File: src/rtl/adder_pkg.sv
// Shared definitions for the pipelined add/subtract unit: chunk sizing,
// operation encoding and the signed-overflow rule used by the final stage.
package adder_pkg;

  // Operation select carried on the 'sub' input.
  typedef enum logic {
    OP_ADD = 1'b0,
    OP_SUB = 1'b1
  } op_e;

  // Width of one ripple chunk; the top rejects configurations that do not divide evenly.
  function automatic int chunk_w(input int width, input int stages);
    return width / stages;
  endfunction

  // Two's-complement overflow: both addends share a sign and the result sign differs.
  function automatic logic signed_ovf(input logic a_msb, input logic b_msb, input logic s_msb);
    return (a_msb == b_msb) && (s_msb != a_msb);
  endfunction

endpackage

File: src/rtl/chunk_adder.sv
// Combinational W-bit ripple-carry adder; one instance per pipeline stage.
module chunk_adder #(
  parameter int W = 8
) (
  input  logic [W-1:0] a,
  input  logic [W-1:0] b,
  input  logic         c_in,
  output logic [W-1:0] sum,
  output logic         c_out
);

  // Ripple the carry bit by bit from the LSB to the MSB of the chunk.
  always_comb begin
    logic carry;
    sum   = '0;
    carry = c_in;
    for (int i = 0; i < W; i++) begin
      sum[i] = a[i] ^ b[i] ^ carry;
      carry  = (a[i] & b[i]) | (carry & (a[i] ^ b[i]));
    end
    c_out = carry;
  end

endmodule

File: src/rtl/pipelined_adder_sub.sv
// Pipelined two's-complement add/subtract unit.
// The WIDTH-bit operation is split into STAGES equal ripple chunks, one chunk
// per clock, with the carry registered between stages. The operands that are
// still to be added and the sum chunks already produced travel with the op.
// A single global advance enable gives full backpressure without bubble
// collapsing, so ordering is always preserved.
// Optional build macro ADD_SATURATE_EN: on signed overflow the final stage
// clamps the sum to the signed max/min instead of wrapping.
module pipelined_adder_sub
  import adder_pkg::*;
#(
  parameter int WIDTH  = 32,
  parameter int STAGES = 4
) (
  input  logic             clk,
  input  logic             rst_n,
  input  logic             in_valid,
  output logic             in_ready,
  input  logic [WIDTH-1:0] a,
  input  logic [WIDTH-1:0] b,
  input  logic             c_in,
  input  logic             sub,
  output logic             out_valid,
  input  logic             out_ready,
  output logic [WIDTH-1:0] sum,
  output logic             c_out,
  output logic             ovf
);

  localparam int C = chunk_w(WIDTH, STAGES);

`ifdef ADD_SATURATE_EN
  localparam logic [WIDTH-1:0] SAT_MAX = {1'b0, {(WIDTH-1){1'b1}}};
  localparam logic [WIDTH-1:0] SAT_MIN = {1'b1, {(WIDTH-1){1'b0}}};
`endif

  // Per-stage record: operands (b already inverted for subtract), the sum
  // chunks produced so far, the carry into the next chunk and, in the last
  // stage, the overflow flag.
  typedef struct packed {
    logic             valid;
    logic             carry;
    logic             ovf;
    logic [WIDTH-1:0] a;
    logic [WIDTH-1:0] b;
    logic [WIDTH-1:0] sum;
  } stage_t;

  if ((STAGES < 1) || ((WIDTH % STAGES) != 0)) begin : g_bad_cfg
    $error("pipelined_adder_sub: WIDTH must be a multiple of STAGES");
  end

  logic en_s;
  op_e  op_s;

  // The whole pipeline advances when the output slot is empty or being drained.
  assign en_s     = !out_valid || out_ready;
  assign in_ready = en_s;
  assign op_s     = op_e'(sub);

  for (genvar k = 0; k < STAGES; k++) begin : g_stage
    stage_t         src_s;
    stage_t         nxt_s;
    stage_t         stg_r;
    logic [C-1:0]   chunk_sum_s;
    logic           chunk_cout_s;

    if (k == 0) begin : g_src_in
      // First stage takes the operands straight from the ports; subtract is
      // a + ~b + ~c_in so that c_in acts as a borrow.
      always_comb begin
        src_s       = '0;
        src_s.valid = in_valid;
        src_s.a     = a;
        if (op_s == OP_SUB) begin
          src_s.b     = ~b;
          src_s.carry = ~c_in;
        end else begin
          src_s.b     = b;
          src_s.carry = c_in;
        end
      end
    end else begin : g_src_prev
      // Later stages consume the record registered by the previous stage.
      always_comb begin
        src_s = g_stage[k-1].stg_r;
      end
    end

    chunk_adder #(
      .W(C)
    ) u_chunk (
      .a     (src_s.a[k*C +: C]),
      .b     (src_s.b[k*C +: C]),
      .c_in  (src_s.carry),
      .sum   (chunk_sum_s),
      .c_out (chunk_cout_s)
    );

    // Merge this stage's chunk into the record; the last stage also forms
    // the overflow flag and, when enabled, the saturated result.
    always_comb begin
      nxt_s                = src_s;
      nxt_s.sum[k*C +: C]  = chunk_sum_s;
      nxt_s.carry          = chunk_cout_s;
      if (k == (STAGES - 1)) begin
        nxt_s.ovf = signed_ovf(src_s.a[WIDTH-1], src_s.b[WIDTH-1], chunk_sum_s[C-1]);
`ifdef ADD_SATURATE_EN
        if (nxt_s.ovf) begin
          nxt_s.sum = src_s.a[WIDTH-1] ? SAT_MIN : SAT_MAX;
        end else begin
          nxt_s.sum = nxt_s.sum;
        end
`endif
      end else begin
        nxt_s.ovf = src_s.ovf;
      end
    end

    // Stage register: cleared by reset, loaded on advance, held while stalled.
    always_ff @(posedge clk or negedge rst_n) begin
      if (!rst_n) begin
        stg_r <= '0;
      end else if (en_s) begin
        stg_r <= nxt_s;
      end else begin
        stg_r <= stg_r;
      end
    end
  end

  assign out_valid = g_stage[STAGES-1].stg_r.valid;
  assign sum       = g_stage[STAGES-1].stg_r.sum;
  assign c_out     = g_stage[STAGES-1].stg_r.carry;
  assign ovf       = g_stage[STAGES-1].stg_r.ovf;

endmodule

File: config.mk
export PLATFORM = ihp-sg13g2
export DESIGN_NAME = pipelined_adder_sub
export DESIGN_NICKNAME = d
export VERILOG_FILES = /design/src/rtl/adder_pkg.sv /design/src/rtl/chunk_adder.sv /design/src/rtl/pipelined_adder_sub.sv
export SDC_FILE = /design/constraint.sdc
export NUM_CORES = 1
export LEC_CHECK = 0
export ABC_AREA = 1
export BUFFER_PORTS_ARGS = -buffer_cell sg13g2_buf_1
export CAP_MARGIN = 0
export CELL_PAD_IN_SITES_DETAIL_PLACEMENT = 0
export CELL_PAD_IN_SITES_GLOBAL_PLACEMENT = 1
export CORE_MARGIN = 20
export CORE_UTILIZATION = 45
export CTS_BUF_LIST = sg13g2_buf_4
export DETAILED_ROUTE_END_ITERATION = 6
export GPL_TIMING_DRIVEN = 0
export PLACE_DENSITY_LB_ADDON = 0.1
export REMOVE_ABC_BUFFERS = 1
export SYNTH_ARGS = -nofsm -noshare
export SYNTH_HDL_FRONTEND = slang
export SYNTH_SLANG_ARGS = --single-unit
File: constraint.sdc
create_clock -name clk -period 3.4 [get_ports clk]
set_input_delay 0.68 -clock clk [delete_from_list [all_inputs] [get_ports clk]]
set_output_delay 0.68 -clock clk [all_outputs]
set_load 0.1 [all_outputs]
==> impl_metrics.toml, run 1 <==
[sta]
worst_clock_skew_ns = 0.0104
finalHoldViolations = 0
max_freq_ghz = 0.371
report.final.slew_viol_count = 0
rsz0062_at_grt = "false"
min_period_over_period = 0.794
tightest_slew_ns = 0.451
drv_fanout = 1
fin_crit_ns = 2.70
setup_violations = 0
final.setup.worst_slack_ns = 0.702
slew_headroom = 0.820

[synthesis]
synth_cell_types = 21
synth_common_cells = "185 x dfrbpq_1, 124 x nand2_1, 72 x o21ai_1, 65 x nor2_1, 61 x a21oi_1"
yosysSeqAreaShare = 0.605
yosysTopAreaCellShare = 0.605
netlist_top_cells_area = "dfrbpq_1 60%, mux2_1 6.1%, nand2_1 6.0%, xnor2_1 4.7%, o21ai_1 4.4%"
yosysWarnings = 1
ys.flop_type = "dfrbpq_1"
synthCells = 789
synth_area_per_cell_um2 = 19.0
syn_area_mm2 = 0.0150
synth_top_area_cell = "dfrbpq_1"
yosys_register_bits = 185
synth.most_common_cell = "dfrbpq_1"

[place]
place_area_mm2 = 0.0161
place.gp.congestion = 0.522
io_buffers = 105
pre_cts_ws_ns = 0.566
dp_hpwl_mm = 19.1

[final_layout]
drive_above_1_share = 0.0853
antennaDiodeCount = 0
utilization = 0.523
fin_area_mm2 = 0.0169
area_delta_synth_final_pct = 12.7
layout.nets = 1073

[power_and_ir_drop]
ir_drop_uv = 6400
pwr_density_cell_mw_per_mm2 = 470
leakagePower_nw = 1050

[worst_setup_path]
critPathCaptureType = "primary output"
cp_data_arrival_time_ns = 2.02
crit_path_start_kind = "primary input"
required_ns = 2.72
criticalPathCategory = "in2out"
crit_path_max_fanout = 5

[clock_network]
cts_buffer_depth = 3
clk_latency_ns = 0.40
cts.htree.levels = 5
cts_tree = "built"
cts-root-buf = "buf_4"
path_clk_slew_ns = 0.04
hold_buffers = 0
cts_setup_buffers = 0
post_cts_resize_count = 0
cts.sink_count = 185
numCtsBuffers = 49

[drt]
num_vias = 5598
wl_per_cell_um = 24.6
ant_nets = 0
drt-vias-per-instance = 5.55
drc = 0
drt_pass1_iterations = 4
drt_iter0_drc = 160
routed_wl_mm = 24.8

[floorplan]
initial_utilization = 0.464
rows = 47
die_x_um = 222
core_mm2 = 0.0323
io_pins = 106
chipHeight_um = 222
taps = 0
dieArea_mm2 = 0.0495

[status]
failed_checks = "fanout limit"
status = "finished with violations"

[global_route]
grt_usage = 0.0698
grt_max_degree = 17
antenna_found_initial = 0
grt_pass1_vias = 6215
grt_first_pass_wirelength_mm = 39.9
grt-ovfl-total = 0

[worst_hold_path]
hold_class = "reg2reg"

[run]
cap_violations = 0
path summary, 6_finish.rpt:
check / from / to / slack (ns) / depth (start not counted)
worst min-delay path: sum[2] / sum[2] / 0.29 / 2
worst max-delay path: out_ready / in_ready / 0.70 / 9
worst min register to register: sum[2] / sum[2] / 0.29 / 2
worst max register to register: out_valid / g_stage[1].stg_r[8] / 1.70 / 10
max in group asynchronous: rst_n / g_stage[2].stg_r[17] / 2.08 / 5
min in group asynchronous: rst_n / sum[19] / 0.79 / 3
per-layer routing:
layer	GRT usage	vias up	routed length, µm	part of all wire
Metal4	0.000896	2	148	0.0060
Metal2	0.175	2439	13900	0.56
Metal5	0	-	3	0.00012
Metal3	0.110	29	10700	0.43
Metal1	-	3128	-	-
critical path, cell delays in order:
cell	delay [ns]
buf_1	0.05
nor2b_1	0.06
buf_1	0.21
buf_1	0.20
buf_1	0.16
inv_1	0.07
buf_1	0.14
buf_1	0.14
buf_1	0.31
cells by family after synthesis:
logic type / count (synthesis) / synth area share
and+or+nand+nor: 241 / 0.128
DFF: 185 / 0.605
AOI/OAI and AO/OA: 137 / 0.0840
buffers and inverters: 90 / 0.0390
xor gates and xnor gates: 86 / 0.0833
muxes: 50 / 0.0605
sequential cells by signal, summed over array words and instances (netlist names):
register       cells
c_out              1
g_stage.stg_r    150
out_valid          1
ovf                1
sum               32
cell usage in the layout, fill, tap and decap left out, types with 5 or more instances in the layout:
cell      netlist  layout
mux2_1         50      50
inv_1          50      57
xnor2_1        49      49
nand3b_1        5       5
dfrbpq_1      185     185
nand2_2        34      34
xor2_1         37      37
nand2_1       124     124
a21oi_1        61      61
o21ai_1        72      72
buf_4           0      49
buf_1          36     203
nand3_1         8       8
nor2_1         65      65
stage by stage:
stage                TNS, ns  hold slack [ns]  instances  power, mW
floorplan            -747.82            0.266        749       6.80
global placement    -1535.55            0.276        854       7.43
detailed placement         0            0.280        952       6.97
CTS                        0            0.293       1008       8.02
global route               0            0.305       1008       8.41
finish                     0            0.291       1008       7.95
report_power, final:
part | total [mW] | internal, mW | switching (mW)
combinational | 2.41 | 0.812 | 1.60
clock | 1.05 | 0.534 | 0.511
sequential | 4.49 | 4.19 | 0.302
total | 7.95 | 5.54 | 2.41
area by class of cell:
| cell class | instances | area, µm² |
|---|---|---|
| clock buffer | 49 | 711 |
| clock inverter | 7 | 38.1 |
| fill | 1829 | 15400 |
| inverter | 50 | 272 |
| multi-input combinational | 514 | 5340 |
| sequential | 185 | 9060 |
| timing repair buffer | 203 | 1470 |
(Power assumes the default switching activity.)
==> inputs of run 2 (changes only) <==
--- a/config.mk
+++ b/config.mk
@@ -11,7 +11,7 @@
 export CELL_PAD_IN_SITES_DETAIL_PLACEMENT = 0
 export CELL_PAD_IN_SITES_GLOBAL_PLACEMENT = 1
 export CORE_MARGIN = 20
-export CORE_UTILIZATION = 45
+export CORE_UTILIZATION = 44
 export CTS_BUF_LIST = sg13g2_buf_4
 export DETAILED_ROUTE_END_ITERATION = 6
 export GPL_TIMING_DRIVEN = 0
==> constraint.sdc (replaced) <==
create_clock -name clk -period 2.3 [get_ports clk]
set_input_delay 0.46 -clock clk [delete_from_list [all_inputs] [get_ports clk]]
set_output_delay 0.46 -clock clk [all_outputs]
set_load 0.1 [all_outputs]
==> impl_metrics.toml, run 2 (same netlist as run 1, synthesis figures left out) <==
[clock_network]
cts_tree = "built"
cts-root-buf = "buf_4"
cts.sink_count = 185
hold_buffers = 0
path_clk_slew_ns = 0.05
numCtsBuffers = 49
cts_buffer_depth = 3
clk_latency_ns = 0.39
cts.htree.levels = 5

[drt]
drt_iter0_drc = 190
drt_pass1_iterations = 4
wl_per_cell_um = 24.0
num_vias = 5629
drc = 0
drt-vias-per-instance = 5.60
ant_nets = 0
routed_wl_mm = 24.2

[sta]
rsz0062_at_grt = "false"
tightest_slew_ns = 0.444
min_period_over_period = 0.865
slew_headroom = 0.823
finalHoldViolations = 0
report.final.slew_viol_count = 0
drv_fanout = 1
setup_violations = 0
max_freq_ghz = 0.502
fin_crit_ns = 1.99
worst_clock_skew_ns = 0.00907
final.setup.worst_slack_ns = 0.310

[worst_setup_path]
required_ns = 2.58
critPathCaptureType = "flip-flop"
crit_path_max_fanout = 8
crit_path_start_kind = "primary input"
criticalPathCategory = "in2reg"
cp_data_arrival_time_ns = 2.27

[final_layout]
nFillCells = 1902
mostFrequentLayoutCell = "buf_1"
layout.nets = 1071
largest_reg_flops = 150
top_register = "g_stage.stg_r"
seqCellArea_mm2 = 0.00906
final_cells = 1006
drive_above_1_share = 0.0895
mostFrequentLayoutCells = "198 x buf_1, 185 x dfrbpq_1, 124 x nand2_1"
multi_input_area_mm2 = 0.00534
antennaDiodeCount = 0
area_delta_synth_final_pct = 12.8
utilization = 0.506

[power_and_ir_drop]
leakagePower_nw = 1120
ir_drop_uv = 9170
pwr_density_cell_mw_per_mm2 = 694

[floorplan]
io_pins = 106
rows = 48
taps = 0
initial_utilization = 0.448
dieArea_mm2 = 0.0504
chipHeight_um = 225
core_mm2 = 0.0334
die_x_um = 225

[place]
pre_cts_ws_ns = -0.177
dp_hpwl_mm = 18.5
dp.cells = 948
io_buffers = 105
place.gp.congestion = 0.525

[run]
cap_violations = 0

[global_route]
grt_first_pass_wirelength_mm = 38.7
grt_pass1_vias = 6136
grt_usage = 0.0651
grt_max_degree = 17
grt-ovfl-total = 0
antenna_found_initial = 0

[worst_hold_path]
hold_class = "in2reg"

[status]
failed_checks = "fanout limit"
status = "finished with violations"
-- run 2: what timing repair did --
item	CTS	global route
gates resized for setup	3	0
setup endpoints to repair	1	1
setup buffers	0	3
gates cloned	0	0
-- run 2: worst max-delay path, stage by stage --
cell and delay [ns]:
buf_1 0.12, buf_1 0.21, buf_1 0.30, xor2_1 0.23, a21oi_2 0.11, o21ai_1 0.16, nand2_2 0.07, nand2_2 0.05
nand2_2 0.05, nand2_2 0.04, nand2_2 0.05, nand2_2 0.05, nand2_2 0.05, nand2_2 0.05, nand2_2 0.06, nand2_2 0.04
nand2_2 0.05, nand2_2 0.04, nand2_2 0.04, nand2_2 0.03
-- run 2: report_power, final --
part | internal (mW) | switching [mW] | total, mW
clock | 0.789 | 0.755 | 1.54
combinational | 1.21 | 2.35 | 3.56
sequential | 6.20 | 0.442 | 6.64
-- run 2: through the flow --
stage,TNS [ns],hold WS [ns],area (µm²),power (mW)
after floorplan,-933.28,0.266,14700,9.97
after global placement,-1862.95,0.275,15400,10.0
after detailed placement,-0.630,0.280,16100,10.3
after CTS,0,0.217,16900,11.8
after global routing,0,0.194,16900,12.4
final,0,0.241,16900,11.7
-- run 2: routing by layer --
metal | track usage | routed length (µm) | up-vias
Metal4 | 0 | 59 | 4
Metal1 | - | - | 3119
Metal5 | 0 | 16 | -
Metal2 | 0.160 | 13300 | 2477
Metal3 | 0.106 | 10700 | 29
-- run 2: worst paths after layout --
path                                 startpoint                    to  slack [ns]  cells after the start
max                                         sub  g_stage[0].stg_r[97]        0.31                     20
min in group asynchronous                 rst_n               sum[21]        0.53                      3
max reg2reg                g_stage[1].stg_r[80]  g_stage[2].stg_r[23]        0.76                     18
max in group asynchronous                 rst_n  g_stage[2].stg_r[98]        0.97                      6
min                                       a[29]  g_stage[0].stg_r[93]        0.24                      3
min reg2reg                g_stage[2].stg_r[98]             out_valid        0.29                      2
-- run 2: final cells by class --
class / instances / area share
multi-input cells: 514 / 0.316
clock buffers: 49 / 0.0421
flip-flops and latches: 185 / 0.536
repair buffers: 201 / 0.0875
clock inverters: 7 / 0.00225
inverters: 50 / 0.0161
==> inputs of run 3 (changes only) <==
--- a/config.mk
+++ b/config.mk
@@ -8,10 +8,10 @@
 export ABC_AREA = 1
 export BUFFER_PORTS_ARGS = -buffer_cell sg13g2_buf_1
 export CAP_MARGIN = 0
-export CELL_PAD_IN_SITES_DETAIL_PLACEMENT = 0
-export CELL_PAD_IN_SITES_GLOBAL_PLACEMENT = 1
+export CELL_PAD_IN_SITES_DETAIL_PLACEMENT = 1
+export CELL_PAD_IN_SITES_GLOBAL_PLACEMENT = 2
 export CORE_MARGIN = 20
-export CORE_UTILIZATION = 44
+export CORE_UTILIZATION = 37
 export CTS_BUF_LIST = sg13g2_buf_4
 export DETAILED_ROUTE_END_ITERATION = 6
 export GPL_TIMING_DRIVEN = 0
==> constraint.sdc (replaced) <==
create_clock -name clk -period 1.8 [get_ports clk]
set_input_delay 0.36 -clock clk [delete_from_list [all_inputs] [get_ports clk]]
set_output_delay 0.36 -clock clk [all_outputs]
set_load 0.1 [all_outputs]
==> impl_metrics.toml, run 3 (same netlist as run 1, synthesis figures left out) <==
[status]
status = "finished with violations"
failed_checks = "fanout limit"

[clock_network]
cts.sink_count = 185
path_clk_slew_ns = 0.05
numCtsBuffers = 49
hold_buffers = 0
cts-root-buf = "buf_4"
cts_setup_buffers = 0
cts.htree.levels = 5
cts_buffer_depth = 3
cts_tree = "built"
clk_latency_ns = 0.40

[worst_setup_path]
crit_buf_inv = 2
cp_data_arrival_time_ns = 1.91
criticalPathCategory = "in2reg"
crit_chain = "buf_2 > buf_2 > xor2_1 > a21oi_2 > o21ai_1 > nand2_2 > nand2_2 > nand2_2 > nand2_2 > nand2_2 > nand2_2 > nand2_2 > nand2_2 > nand2_2 > nand2_2 > nand2_2 > nand2_2 > nand2_2 > nand2_2"
critPathCaptureType = "flip-flop"
slowest_delay_ns = 0.22
required_ns = 2.08
crit_top_cell = "nand2_2"
cp_slowest_cell = "buf_2"
r2r_setup_slack_ns = 0.25
cp_top_family = "simple AND/OR/NAND/NOR gates"
crit_path_max_fanout = 8
crit_path_start_kind = "primary input"

[drt]
routed_wl_mm = 26.8
ant_nets = 0
drt-vias-per-instance = 5.61
num_vias = 5628
wl_per_cell_um = 26.7
drc = 0
drt_iter0_drc = 203
drt_pass1_iterations = 4

[global_route]
busiest_layer = "Metal2"
grt_usage = 0.0635
antenna_found_initial = 0
grt_use_metal2 = 0.156
use_metal4 = 0
grt_pass1_vias = 6523
grt_first_pass_wirelength_mm = 43.1
grt_max_degree = 17
gr-usage-metal3 = 0.103
grt-ovfl-total = 0

[sta]
setup_violations = 0
finalSetupTns_ns = 0
slew_headroom = 0.822
drv_fanout = 1
fin_crit_ns = 1.62
report.final.slew_viol_count = 0
finalHoldViolations = 0
worst_clock_skew_ns = 0.0102
max_freq_ghz = 0.616
min_period_over_period = 0.902
tightest_slew_ns = 0.447
rsz0062_at_grt = "false"

[final_layout]
area_delta_synth_final_pct = 13.0
drive_above_1_share = 0.0947
largest_reg_flops = 150
top_register = "g_stage.stg_r"
mostFrequentLayoutCell = "buf_1"
nFillCells = 2646
layout.nets = 1068
fin_area_mm2 = 0.0169
mostFrequentLayoutCells = "191 x buf_1, 185 x dfrbpq_1, 124 x nand2_1"
antennaDiodeCount = 0

[worst_hold_path]
hold_class = "in2reg"

[floorplan]
initial_utilization = 0.380
core_mm2 = 0.0394
io_pins = 106
rows = 52
dieArea_mm2 = 0.0582
taps = 0
die_x_um = 241
chipHeight_um = 241

[place]
io_buffers = 105
dp_hpwl_mm = 20.6
place_area_mm2 = 0.0161
place.gp.congestion = 0.514

[run]
cap_violations = 0

[power_and_ir_drop]
ir_drop_uv = 17600
leakagePower_nw = 1420
pwr_density_cell_mw_per_mm2 = 893
==> run 3: cell count changes in the layout (fill, tap and decap cells not counted), sizes merged <==
cell | previous run | this run
buf | 250 | 247
==> run 3: per-stage QoR <==
step | worst slack [ns] | total power, mW | utilization | hold slack [ns] | cells
after floorplan | -8.38 | 12.0 | - | 0.266 | 749
final | 0.177 | 15.1 | 0.429 | 0.142 | 1003
after detailed placement | -0.582 | 13.2 | 0.409 | 0.282 | 949
after CTS | 0.00868 | 15.3 | 0.429 | 0.117 | 1003
after global placement | -12.50 | 11.9 | 0.391 | 0.276 | 854
after global routing | 0.00762 | 16.0 | 0.429 | 0.0987 | 1003
==> run 3: area by class of cell <==
cell class	instances	area, µm²	area share
sequential	185	9060	0.535
multi-input combinational	514	5340	0.316
timing repair buffer	198	1500	0.0883
clock buffer	49	711	0.0420
inverter	50	278	0.0164
clock inverter	7	38.1	0.00225
==> run 3: per-layer routing <==
metal | up-vias | wire [µm]
Metal1 | 3121 | -
Metal2 | 2501 | 14700
Metal3 | 6 | 11900
Metal4 | 0 | 101
Metal5 | - | 0
==> run 3: worst paths after layout <==
kind	from	endpoint	cells past startpoint
worst max register to register	g_stage[1].stg_r[80]	g_stage[2].stg_r[23]	18
max in group asynchronous	rst_n	g_stage[0].stg_r[60]	6
worst min-delay path	a[16]	g_stage[0].stg_r[80]	3
min in group asynchronous	rst_n	sum[0]	3
worst max-delay path	sub	g_stage[0].stg_r[97]	19
worst min register to register	sum[1]	sum[1]	2
==> run 3: worst reg2reg max path: stages, from the launching register on <==
cell and delay [ns]:
dfrbpq_1 0.20, xor2_1 0.13, nand2_1 0.06, nand2_1 0.10, nand2_1 0.06, nand2_2 0.06, nand2_1 0.04, nand2_1 0.08
nand2_2 0.05, nand2_2 0.06, nand2_1 0.05, nand2_1 0.07, nand2_1 0.07, nand2_2 0.07, nand2_2 0.05, nand2_2 0.06
a21oi_2 0.08, o21ai_1 0.07, o21ai_1 0.05
==> run 3: what timing repair did <==
| item | 4_1_cts | 5_1_grt |
|---|---|---|
| setup endpoints to repair | 8 | 4 |
| pin swaps | 0 | 0 |
| gates resized for setup | 13 | 4 |
==> run 3: report_power, final <==
part / internal [mW] / total [mW] / switching, mW
clock network: 1.01 / 1.99 / 0.977
logic: 1.56 / 4.63 / 3.07
registers: 7.92 / 8.49 / 0.578
